[src/rtl/uart_reg_responder.sv]
// UART command responder: decodes 'W'/'R' frames into register-port accesses.
// Define UART_RESP_CHECKSUM_EN for XOR-checked frames and two-byte responses.
module uart_reg_responder #(
  parameter int ADDR_W      = 4,
  parameter int TIMEOUT_CYC = 100000
) (
  input  logic              clk,
  input  logic              rst,
  input  logic [7:0]        rx_data,
  input  logic              rx_done,
  input  logic              tx_busy,
  output logic              tx_start,
  output logic [7:0]        tx_data,
  output logic [ADDR_W-1:0] reg_addr,
  output logic [7:0]        reg_wdata,
  output logic              reg_wr_en,
  input  logic [7:0]        reg_rdata,
  output logic              cmd_err
);

  localparam int TW = $clog2(TIMEOUT_CYC + 1);
  localparam logic [TW-1:0] TMO_MAX = TW'(TIMEOUT_CYC - 1);

  localparam logic [7:0] OP_W  = 8'h57;
  localparam logic [7:0] OP_R  = 8'h52;
  localparam logic [7:0] RSP_K = 8'h4B;
  localparam logic [7:0] RSP_E = 8'h45;

  typedef enum logic [2:0] {
    IDLE,
    GET_ADDR,
    GET_DATA,
`ifdef UART_RESP_CHECKSUM_EN
    GET_CSUM,
`endif
    EXEC,
    SEND,
    WAIT_HI,
    WAIT_LO
  } state_e;

  state_e            state_q, state_d;
  logic              wr_q, wr_d;
  logic              err_q, err_d;
  logic [7:0]        txd_q, txd_d;
  logic [ADDR_W-1:0] addr_q, addr_d;
  logic [7:0]        wdat_q, wdat_d;
  logic [TW-1:0]     tmo_q, tmo_d;
  logic              waiting;
  logic              tmo_hit;
  logic              addr_bad;
  state_e            after_data;
`ifdef UART_RESP_CHECKSUM_EN
  logic [7:0]        csum_q, csum_d;
  logic              pend_q, pend_d;
`endif

  always_ff @(posedge clk or negedge rst) begin
    if (!rst) begin
      state_q <= IDLE;
      wr_q    <= 1'b0;
      err_q   <= 1'b0;
      txd_q   <= '0;
      addr_q  <= '0;
      wdat_q  <= '0;
      tmo_q   <= '0;
`ifdef UART_RESP_CHECKSUM_EN
      csum_q  <= '0;
      pend_q  <= 1'b0;
`endif
    end else begin
      state_q <= state_d;
      wr_q    <= wr_d;
      err_q   <= err_d;
      txd_q   <= txd_d;
      addr_q  <= addr_d;
      wdat_q  <= wdat_d;
      tmo_q   <= tmo_d;
`ifdef UART_RESP_CHECKSUM_EN
      csum_q  <= csum_d;
      pend_q  <= pend_d;
`endif
    end
  end

  always_comb begin
    waiting = (state_q == GET_ADDR) || (state_q == GET_DATA);
`ifdef UART_RESP_CHECKSUM_EN
    waiting = waiting || (state_q == GET_CSUM);
    after_data = GET_CSUM;
`else
    after_data = EXEC;
`endif
    tmo_hit  = waiting && (tmo_q == TMO_MAX);
    addr_bad = (rx_data >> ADDR_W) != 8'h00;
  end

  always_comb begin
    state_d = state_q;
    wr_d    = wr_q;
    err_d   = 1'b0;
    txd_d   = txd_q;
    addr_d  = addr_q;
    wdat_d  = wdat_q;
    tmo_d   = tmo_q;
`ifdef UART_RESP_CHECKSUM_EN
    csum_d  = csum_q;
    pend_d  = pend_q;
`endif
    if (rx_done) begin
      tmo_d = '0;
    end else if (waiting && tmo_q != TMO_MAX) begin
      tmo_d = tmo_q + TW'(1);
    end

    unique case (state_q)
      IDLE: begin
        if (rx_done) begin
`ifdef UART_RESP_CHECKSUM_EN
          csum_d = rx_data;
`endif
          if (rx_data == OP_W || rx_data == OP_R) begin
            wr_d    = (rx_data == OP_W);
            tmo_d   = '0;
            state_d = GET_ADDR;
          end else begin
            err_d   = 1'b1;
            txd_d   = RSP_E;
            state_d = SEND;
          end
        end
      end
      GET_ADDR: begin
        if (tmo_hit) begin
          err_d   = 1'b1;
          state_d = IDLE;
        end else if (rx_done) begin
          addr_d = rx_data[ADDR_W-1:0];
`ifdef UART_RESP_CHECKSUM_EN
          csum_d = csum_q ^ rx_data;
`endif
          if (addr_bad) begin
            err_d   = 1'b1;
            txd_d   = RSP_E;
            state_d = SEND;
          end else if (wr_q) begin
            state_d = GET_DATA;
          end else begin
            state_d = after_data;
          end
        end
      end
      GET_DATA: begin
        if (tmo_hit) begin
          err_d   = 1'b1;
          state_d = IDLE;
        end else if (rx_done) begin
          wdat_d  = rx_data;
`ifdef UART_RESP_CHECKSUM_EN
          csum_d  = csum_q ^ rx_data;
`endif
          state_d = after_data;
        end
      end
`ifdef UART_RESP_CHECKSUM_EN
      GET_CSUM: begin
        if (tmo_hit) begin
          err_d   = 1'b1;
          state_d = IDLE;
        end else if (rx_done) begin
          if (rx_data == csum_q) begin
            state_d = EXEC;
          end else begin
            err_d   = 1'b1;
            txd_d   = RSP_E;
            state_d = SEND;
          end
        end
      end
`endif
      EXEC: begin
        txd_d   = wr_q ? RSP_K : reg_rdata;
`ifdef UART_RESP_CHECKSUM_EN
        pend_d  = 1'b1;
`endif
        state_d = SEND;
      end
      SEND: state_d = WAIT_HI;
      WAIT_HI: begin
        if (tx_busy) state_d = WAIT_LO;
      end
      WAIT_LO: begin
        if (!tx_busy) begin
          state_d = IDLE;
`ifdef UART_RESP_CHECKSUM_EN
          // successful responses are followed by their complement byte
          if (pend_q) begin
            pend_d  = 1'b0;
            txd_d   = txd_q ^ 8'hFF;
            state_d = SEND;
          end
`endif
        end
      end
      default: state_d = IDLE;
    endcase
  end

  assign tx_start  = (state_q == SEND);
  assign reg_wr_en = (state_q == EXEC) && wr_q;
  assign tx_data   = txd_q;
  assign reg_addr  = addr_q;
  assign reg_wdata = wdat_q;
  assign cmd_err   = err_q;

endmodule

[config.mk]
export PLATFORM = ihp-sg13g2
export DESIGN_NAME = uart_reg_responder
export DESIGN_NICKNAME = d
export VERILOG_FILES = /design/src/rtl/uart_reg_responder.sv
export SDC_FILE = /design/constraint.sdc
export NUM_CORES = 1
export LEC_CHECK = 0
export ABC_CLOCK_PERIOD_IN_PS = 3820
export BUFFER_PORTS_ARGS = -buffer_cell sg13g2_buf_4
export CAP_MARGIN = 20
export CORE_UTILIZATION = 35
export CTS_CLUSTER_DIAMETER = 100
export DETAILED_ROUTE_END_ITERATION = 7
export HOLD_SLACK_MARGIN = 0.08
export SYNTH_ARGS = -nofsm -noshare
export SYNTH_HDL_FRONTEND = slang
export SYNTH_SLANG_ARGS = --single-unit
[constraint.sdc]
create_clock -name clk -period 3.82 [get_ports clk]
set_clock_uncertainty 0.1 [all_clocks]
set_input_delay 0.382 -clock clk [delete_from_list [all_inputs] [get_ports clk]]
set_output_delay 0.382 -clock clk [all_outputs]
set_load 0.005 [all_outputs]
==> results.py, run 1 <==
metrics = {
    "worst_setup_path": {
        "rr_worst_depth": 6,
        "critPathKind": "reg2out",
        "cp.arrival_ns": 1.19,
        "crit_required_ns": 3.34,
        "crit_path_max_fanout": 7,
        "endpoint_kind": "output port",
        "startpoint_type": "register",
        "rrSetupSlack_ns": 2.16,
    },
    "sta": {
        "fin_hold_ws_ns": 0.2001,
        "hold_viol_final": 0,
        "max_freq_mhz": 599.5,
        "setup_violations": 0,
        "report.final.slew_viol_count": 0,
        "slew_headroom_pct": 84.95,
        "finalSetupTns_ns": 0,
        "fin_crit_sh_pct": 43.66,
        "worst_slew_pin_slew_ns": 0.3772,
        "rsz0062_at_grt": "no",
        "min_period_ns": 1.668,
        "drv_fanout": 0,
        "setup_slack_ns": 2.152,
    },
    "synth": {
        "synth_xor_area_share_pct": 5.301,
        "synth_area_leader_cell": "dfrbpq_1",
        "ys_seq_area_share_pct": 53.67,
        "synth-compound-area-share_pct": 9.130,
        "synth.most_common_cell": "dfrbpq_1",
        "avgSynthCellArea_um2": 17.75,
        "synth_ff_type": "dfrbpq_1",
        "yosys.area_share.simple_pct": 22.05,
        "synth-seq-cells": 42,
        "synth_comb_area_leader": "simple AND/OR/NAND/NOR gates",
        "syn_nets": 236,
        "syn_inst": 216,
        "netlist_top_cells_count": "dfrbpq_1 (42), nor2_1 (21), inv_1 (15)",
        "netlist_area_um2": 3834,
        "yosysTopAreaCellShare_pct": 53.67,
        "yosysUniqueCellTypes": 28,
        "yosysWarnings": 1,
        "yosys-top-cells-area": "dfrbpq_1 (54%), mux2_1 (6.2%), xor2_1 (4.5%), nor2_1 (4.0%), o21ai_1 (3.1%)",
        "synth_mux_area_share_pct": 6.153,
    },
    "global_route": {
        "grt_usage_pct": 4.957,
        "grt_overflow": 0,
        "grt_pass1_vias": 1777,
        "grt_max_degree": 9,
        "grt_pass1_wl_um": 10920,
        "antenna_found_initial": 0,
    },
    "clock_tree": {
        "clockBufferDepth": 2,
        "cts_sinks": 42,
        "cts_tree": "done",
        "cts_buffers": 9,
        "cts_max_level": 3,
        "cts.repair.resized": 0,
        "cts.reportedPaths.clkPinSlew_ns": 0.05,
        "clock_latency_ns": 0.23,
        "hold_buffers": 0,
        "postCtsSetupRepairBufs": 0,
        "root_buffer": "buf_4",
    },
    "placement": {
        "place_ws_ns": 2.161,
        "place_inst": 265,
        "dp_hpwl_um": 5132,
        "dpl-instance-area_um2": 4485,
        "gp_congestion": 0.5049,
        "port_buffers": 42,
    },
    "floorplanning": {
        "taps": 0,
        "die_x_um": 139.7,
        "die_h_um": 139.7,
        "start_util_pct": 36.06,
        "die_area_um2": 19500,
        "rows": 27,
        "ios": 43,
        "core_um2": 10630,
    },
    "pwr": {
        "peakVddDrop_mv": 1.761,
        "powerDensity_nw_per_um2": 285.0,
        "p_leak_nw": 393.6,
        "power_mw": 1.325,
    },
    "final_layout": {
        "syn_to_final_growth_pct": 21.25,
        "fin_util_pct": 43.73,
        "fin_nets": 296,
        "drive_above_1_share_pct": 19.29,
        "final_area_um2": 4648,
        "fin_cells": 280,
        "diodes": 0,
    },
    "hold_path": {
        "hold_path_depth": 2,
        "hold_path_class": "reg2reg",
    },
    "routing": {
        "drc": 0,
        "wl_metal4_um": 96,
        "wl_um": 6556,
        "metal3_length_um": 2942,
        "detail-route-antenna-nets": 0,
        "wl_metal2_um": 3518,
        "num_vias": 1647,
        "initialDrtViolationCount": 55,
        "first_pass_iters": 4,
        "via_per_inst": 5.882,
        "wl_per_cell_um": 23.41,
    },
    "job": {
        "drv_cap": 0,
    },
    "run_status": {
        "outcome": "finished clean",
    },
}
## critical path: stages, from the launching register on
cell and delay (ns):
dfrbpq_1 0.26, buf_1 0.17, nand2_1 0.15, nor2_1 0.17
and2_1 0.13, buf_4 0.09
## cells in the final DEF (no fill, tap or decap), drive strengths merged
cell type  Yosys  layout
o21ai         13      13
nand4          7       7
nor4           7       7
or2            2       2
a21o           5       5
nand2b         7       7
and3           1       1
a221oi         3       3
or3            2       2
xor2          12      12
inv           15      21
mux2          13      13
nand2         14      14
dfrbpq        42      42
and2           8       8
nor2b          1       1
and4           4       4
nand3         11      11
nor2          21      21
xnor2          2       2
a21oi          9       9
a22oi          4       4
nor3           6       6
buf            7      65
## cell type report
| type | instances | area, um^2 |
|---|---|---|
| multi-input combinational | 152 | 1635 |
| inverter | 15 | 81.65 |
| fill | 665 | 5982 |
| clock inverter | 6 | 32.66 |
| clock buffer | 9 | 130.6 |
| timing repair buffer | 56 | 711.2 |
| sequential | 42 | 2058 |
## sequential cells by signal (all words and copies together) (netlist names)
name       flops
reg_addr       4
reg_wdata      8
tx_data        8
state_q        3
tmo_q         17
wr_q           1
cmd_err        1
## cell families after synthesis
logic type / count (synthesis)
muxes: 13
and+or+nand+nor: 91
buffers and inverters: 22
DFF: 42
xor gates and xnor gates: 14
AOI/OAI and AO/OA: 34
## worst paths after layout
kind / end / startpoint
hold reg to reg: tx_data[6] / tx_data[6]
min in group asynchronous: tmo_q[7] / rst
hold / removal: tx_data[6] / tx_data[6]
max in group asynchronous: reg_wdata[0] / rst
setup / recovery: reg_wr_en / state_q[0]
setup reg to reg: tx_data[5] / tmo_q[9]
## report_power, final
group / total [mW] / switching (mW) / internal, mW
Clock: 0.192 / 0.101 / 0.0912
Combinational: 0.325 / 0.131 / 0.193
Sequential: 0.808 / 0.0518 / 0.756
## routing by layer
metal / part of all wire [%] / GRT usage (%)
Metal4: 1.5 / 0
Metal3: 45 / 7.972
Metal2: 54 / 12.38
Metal5: 0 / 0
No activity file was read; power rests on OpenSTA's default activity.
==> run 2: changes to the inputs <==
- ABC_CLOCK_PERIOD_IN_PS: 3820 -> 1400
- clock period: 3.82 -> 1.4 ns (I/O delays scaled with it)
==> run 2 against run 1 <==
- clock-buffer cell count unchanged
- hold slack lost 0.095 ns
- sequential cell count did not move
- routed wire length increased by 12%
- via count grew 9.2%
- sequential share of layout area fell by 4.0 points
- critical path type is now in2reg
==> results.py, run 2 (synthesis results as in run 1) <==
metrics = {
    "routing": {
        "via_per_inst": 5.675,
        "drc": 0,
        "wl_per_cell_um": 23.23,
        "first_pass_iters": 4,
        "initialDrtViolationCount": 75,
        "num_vias": 1799,
        "detail-route-antenna-nets": 0,
        "wl_um": 7363,
    },
    "placement": {
        "dpl-instance-area_um2": 4621,
        "place_ws_ns": 0.05475,
        "dp_hpwl_um": 5552,
        "gp_congestion": 0.5056,
        "port_buffers": 42,
        "place_inst": 282,
    },
    "worst_setup_path": {
        "critPathKind": "in2reg",
        "startpoint_type": "input pin",
        "critPathSlowestCell": "dlygate4sd3_1",
        "cp_common_cell": "buf_4",
        "cp.arrival_ns": 1.36,
        "crit_required_ns": 1.41,
        "crit_path_max_fanout": 7,
        "crit_chain": "dlygate4sd3_1 > buf_4 > xor2_1 > nor4_2 > o21ai_1 > a22oi_1 > buf_4 > a21o_1",
        "crit_family": "buffers and inverters",
        "endpoint_kind": "register",
        "worst-path-buf-inv": 3,
        "rrSetupSlack_ns": 0.06,
        "max_stage_delay_ns": 0.38,
    },
    "global_route": {
        "grt_pass1_wl_um": 11830,
        "grt_max_degree": 9,
        "grt_usage_pct": 5.412,
        "grt_overflow": 0,
        "antenna_found_initial": 0,
        "grt_pass1_vias": 1904,
    },
    "floorplanning": {
        "core_um2": 10630,
        "start_util_pct": 36.06,
        "die_area_um2": 19500,
        "die_x_um": 139.7,
        "die_h_um": 139.7,
        "ios": 43,
        "taps": 0,
        "rows": 27,
    },
    "final_layout": {
        "largest-register": "tmo_q",
        "mostFrequentLayoutCells": "buf_4 (52), dfrbpq_1 (42), buf_1 (27)",
        "final_area_um2": 5117,
        "drive_above_1_share_pct": 20.19,
        "fin_cells": 317,
        "num-fill-cells": 620,
        "multi_input_area_um2": 1655,
        "seq_area_um2": 2058,
        "layout_commonest_cell": "buf_4",
        "fin_nets": 333,
        "largest_reg_flops": 17,
        "diodes": 0,
        "syn_to_final_growth_pct": 33.46,
        "fin_util_pct": 48.13,
    },
    "sta": {
        "worst_slew_pin_slew_ns": 0.2687,
        "min_period_ns": 1.349,
        "setup_violations": 0,
        "fin_crit_sh_pct": 96.38,
        "fin_hold_ws_ns": 0.1051,
        "slew_headroom_pct": 89.28,
        "drv_fanout": 0,
        "max_freq_mhz": 741.1,
        "setup_slack_ns": 0.05062,
        "hold_viol_final": 0,
        "finalSetupTns_ns": 0,
        "report.final.slew_viol_count": 0,
    },
    "pwr": {
        "powerDensity_nw_per_um2": 726.9,
        "p_sw_uw": 811.5,
        "peakVddDrop_mv": 4.108,
        "seqPwrFrac_pct": 59.0,
        "p_comb_share_pct": 26.9,
        "p_int_mw": 2.907,
        "p_sw_share_pct": 21.82,
        "p_leak_nw": 376.1,
        "pwr-share-clk_pct": 14.1,
        "power_mw": 3.719,
    },
    "clock_tree": {
        "root_buffer": "buf_4",
        "cts.reportedPaths.clkPinSlew_ns": 0.04,
        "cts_sinks": 42,
        "clockBufferDepth": 2,
        "cts_buffers": 9,
        "cts_tree": "done",
        "cts_max_level": 3,
        "clock_latency_ns": 0.23,
    },
    "run_status": {
        "outcome": "finished clean",
    },
    "job": {
        "drv_cap": 0,
    },
    "hold_path": {
        "hold_path_class": "in2reg",
    },
}
==> run 2: what timing repair did <==
action | CTS | global route
hold buffers | 18 | 0
endpoints found under the hold margin | 27 | 0
endpoints found under the setup margin | 0 | 26
setup buffers | 0 | 2
resized for setup | 0 | 6
==> run 2: area by class of cell <==
cell class / instances / area share, %
Inverter: 15 / 1.596
Clock buffer: 9 / 2.553
Clock inverter: 6 / 0.6383
Timing Repair Buffer: 93 / 22.66
Sequential cell: 42 / 40.21
Multi-Input combinational cell: 152 / 32.34
==> run 2: power by group through the flow <==
stage	combinational [mW]	clock, mW	sequential, mW
finish	1.00	0.524	2.19
detailed placement	0.968	0	2.22
CTS	1.00	0.548	2.20
floorplan	0.427	0	2.19
global placement	0.960	0	2.22
global route	1.10	0.602	2.22
==> run 2: path summary, 6_finish.rpt <==
kind | from | to | cells after the start
min reg2reg | tx_data[2] | tx_data[2] | 2
max reg2reg | tmo_q[1] | tx_data[3] | 6
max in group asynchronous | rst | reg_addr[0] | 4
min in group asynchronous | rst | reg_wdata[3] | 2
min | rx_done | tmo_q[1] | 3
max | rx_data[2] | tx_data[7] | 8
==> run 2: routing by layer <==
layer   part of all wire (%)  wire, um  global-route usage [%]
Metal2                    57      4197                   13.80
Metal3                    42      3112                   8.496
Metal4                  0.71        52                       0
Metal5                     0         0                       0
==> run 2: worst register-to-register path: stages, from the launching register on <==
cell	delay (ns)
dfrbpq_1	0.23
and4_1	0.20
nand3_1	0.12
or2_2	0.20
buf_2	0.12
a221oi_1	0.15
nand2b_1	0.09
==> run 3: changes to the inputs <==
- CORE_ASPECT_RATIO: default -> 0.5
- PLACE_DENSITY: default -> 0.59
==> run 3 against run 2 <==
- core utilization up 0.95 points
- register-to-register slack about the same
- clock-buffer cell count unchanged
- critical path depth down 2
- die area grew 2.3%
- worst setup slack improved by 0.0022 ns
- via count is 2.0% higher
- maximum frequency increased by 0.17%
- combinational power is essentially flat
- sequential cell count unchanged
- critical path type is now reg2reg
- largest power group unchanged
- highest routed layer is now Metal5
==> results.py, run 3 (synthesis results as in run 1) <==
metrics = {
    "run_status": {
        "outcome": "finished clean",
    },
    "hold_path": {
        "holdCritStartpoint": "reg_rdata[4]",
        "hold_path_depth": 3,
        "hold_path_class": "in2reg",
        "holdPathEnd": "tx_data[4]",
    },
    "worst_setup_path": {
        "critPathKind": "reg2reg",
        "rr_worst_depth": 6,
        "cp.arrival_ns": 1.30,
        "r2r_end": "tx_data[5]",
        "rrSetupSlack_ns": 0.05,
        "r2r_start": "tmo_q[10]",
        "crit_required_ns": 1.35,
        "endpoint_kind": "register",
        "startpoint_type": "register",
        "crit_path_max_fanout": 6,
    },
    "clock_tree": {
        "cts_buffers": 9,
        "clockBufferDepth": 2,
        "root_buffer": "buf_8",
        "cts_max_level": 3,
        "cts_sinks": 42,
        "clock_latency_ns": 0.17,
        "cts_tree": "done",
        "cts.reportedPaths.clkPinSlew_ns": 0.03,
    },
    "final_layout": {
        "fin_cells": 318,
        "layout_commonest_cell": "buf_4",
        "fin_nets": 334,
        "num-fill-cells": 607,
        "fin_util_pct": 49.08,
        "syn_to_final_growth_pct": 35.49,
        "mostFrequentLayoutCells": "buf_4 (45), dfrbpq_1 (39), buf_1 (31)",
        "diodes": 0,
        "largest-register": "tmo_q",
        "largest_reg_flops": 17,
        "drive_above_1_share_pct": 21.70,
    },
    "routing": {
        "wl_metal2_um": 4166,
        "wl_metal4_um": 48,
        "num_vias": 1835,
        "highest_layer": "Metal5",
        "initialDrtViolationCount": 122,
        "drc": 0,
        "first_pass_iters": 4,
        "metal3_length_um": 3152,
        "wl_per_cell_um": 23.19,
        "wl_um": 7375,
        "via_per_inst": 5.770,
        "detail-route-antenna-nets": 0,
    },
    "floorplanning": {
        "die_h_um": 109.0,
        "rows": 19,
        "core_um2": 10580,
        "ios": 43,
        "taps": 0,
        "start_util_pct": 36.22,
        "die_x_um": 183.0,
        "die_area_um2": 19950,
    },
    "sta": {
        "drv_fanout": 0,
        "slew_headroom_pct": 87.40,
        "setup_slack_ns": 0.05285,
        "setup_violations": 0,
        "report.final.slew_viol_count": 0,
        "fin_crit_sh_pct": 96.22,
        "hold_viol_final": 0,
        "worst_slew_pin_slew_ns": 0.3159,
        "max_freq_mhz": 742.3,
        "fin_hold_ws_ns": 0.09325,
        "min_period_ns": 1.347,
    },
    "pwr": {
        "p_comb_share_pct": 24.8,
        "powerDensity_nw_per_um2": 774.2,
        "p_leak_nw": 373.1,
        "peakVddDrop_mv": 5.562,
        "pwr-share-clk_pct": 19.9,
        "seqPwrFrac_pct": 55.3,
        "p_sw_share_pct": 21.59,
        "power_mw": 4.022,
        "p_sw_uw": 868.3,
        "p_int_mw": 3.153,
    },
    "job": {
        "drv_cap": 0,
    },
    "placement": {
        "place_ws_ns": 0.02462,
        "dp_hpwl_um": 5760,
        "port_buffers": 42,
        "gp_congestion": 0.5336,
        "place_inst": 282,
    },
    "global_route": {
        "grt_overflow": 0,
        "grt_pass1_vias": 1945,
        "grt_pass1_wl_um": 12250,
        "antenna_found_initial": 0,
        "grt_max_degree": 9,
        "grt_usage_pct": 5.251,
    },
}
-- run 3: cell types whose count changed in the layout (fill, tap and decap cells not counted) --
cell / change
buf_8: +9
buf_4: -7
nor3_1: -1
dlygate4sd3_1: -4
buf_2: -1
buf_1: +4
dfrbpq_2: +3
dfrbpq_1: -3
nor3_2: +1
-- run 3: final cells by class --
| cell class | instances | area, um^2 | share of cell area [%] |
|---|---|---|---|
| Clock buffer | 9 | 212.3 | 4.087 |
| Timing Repair Buffer | 94 | 1143 | 22.00 |
| Inverter | 15 | 81.65 | 1.572 |
| Clock inverter | 6 | 32.66 | 0.6287 |
| Sequential cell | 42 | 2063 | 39.71 |
| Multi-Input combinational cell | 152 | 1662 | 31.99 |
-- run 3: stage by stage --
step	cell area, um^2	setup TNS [ns]
2_1_floorplan	3834	0
3_3_place_gp	4630	0
3_5_place_dp	4630	0
4_1_cts	5104	0
5_1_grt	5195	-0.009935
6_report	5195	0
-- run 3: power groups by stage --
stage / combinational [mW] / sequential [mW] / clock, mW
floorplan: 0.427 / 2.19 / 0
global placement: 0.942 / 2.23 / 0
detailed placement: 0.954 / 2.23 / 0
CTS: 0.979 / 2.22 / 0.816
global route: 1.09 / 2.26 / 0.868
finish: 0.996 / 2.23 / 0.801
-- run 3: critical path: stages (launching register included) --
cell,delay [ns]
dfrbpq_2,0.19
and4_1,0.20
nand4_1,0.15
or2_2,0.22
a22oi_1,0.12
buf_2,0.14
a21o_1,0.12
-- run 3: repair_timing --
| item | 4_1_cts | 5_1_grt |
|---|---|---|
| setup buffers | 0 | 7 |
| gates resized for setup | 0 | 10 |
| setup endpoints to repair | 0 | 24 |
| hold buffers | 14 | 0 |
| hold endpoints to repair | 21 | 0 |
-- run 3: how the worst max path moves through the flow --
| stage | start | end | cells past startpoint | slack, ns |
|---|---|---|---|---|
| after detailed placement | tmo_q[7] | tx_data[5] | 6 | 0.02 |
| final | tmo_q[10] | tx_data[5] | 6 | 0.05 |
| after CTS | tmo_q[7] | tx_data[5] | 6 | 0.006 |
| after global placement | tmo_q[7] | reg_addr[0] | 5 | 0.08 |
| after floorplan | tmo_q[9] | tx_data[4] | 6 | 0.12 |
| after global routing | tmo_q[10] | tx_data[5] | 6 | -0.007 |
-- run 3: per-layer routing --
layer | GRT usage (%) | up-vias
Metal1 | - | 991
Metal2 | 13.32 | 825
Metal3 | 8.261 | 17
Metal4 | 0 | 2
Metal5 | 0 | -
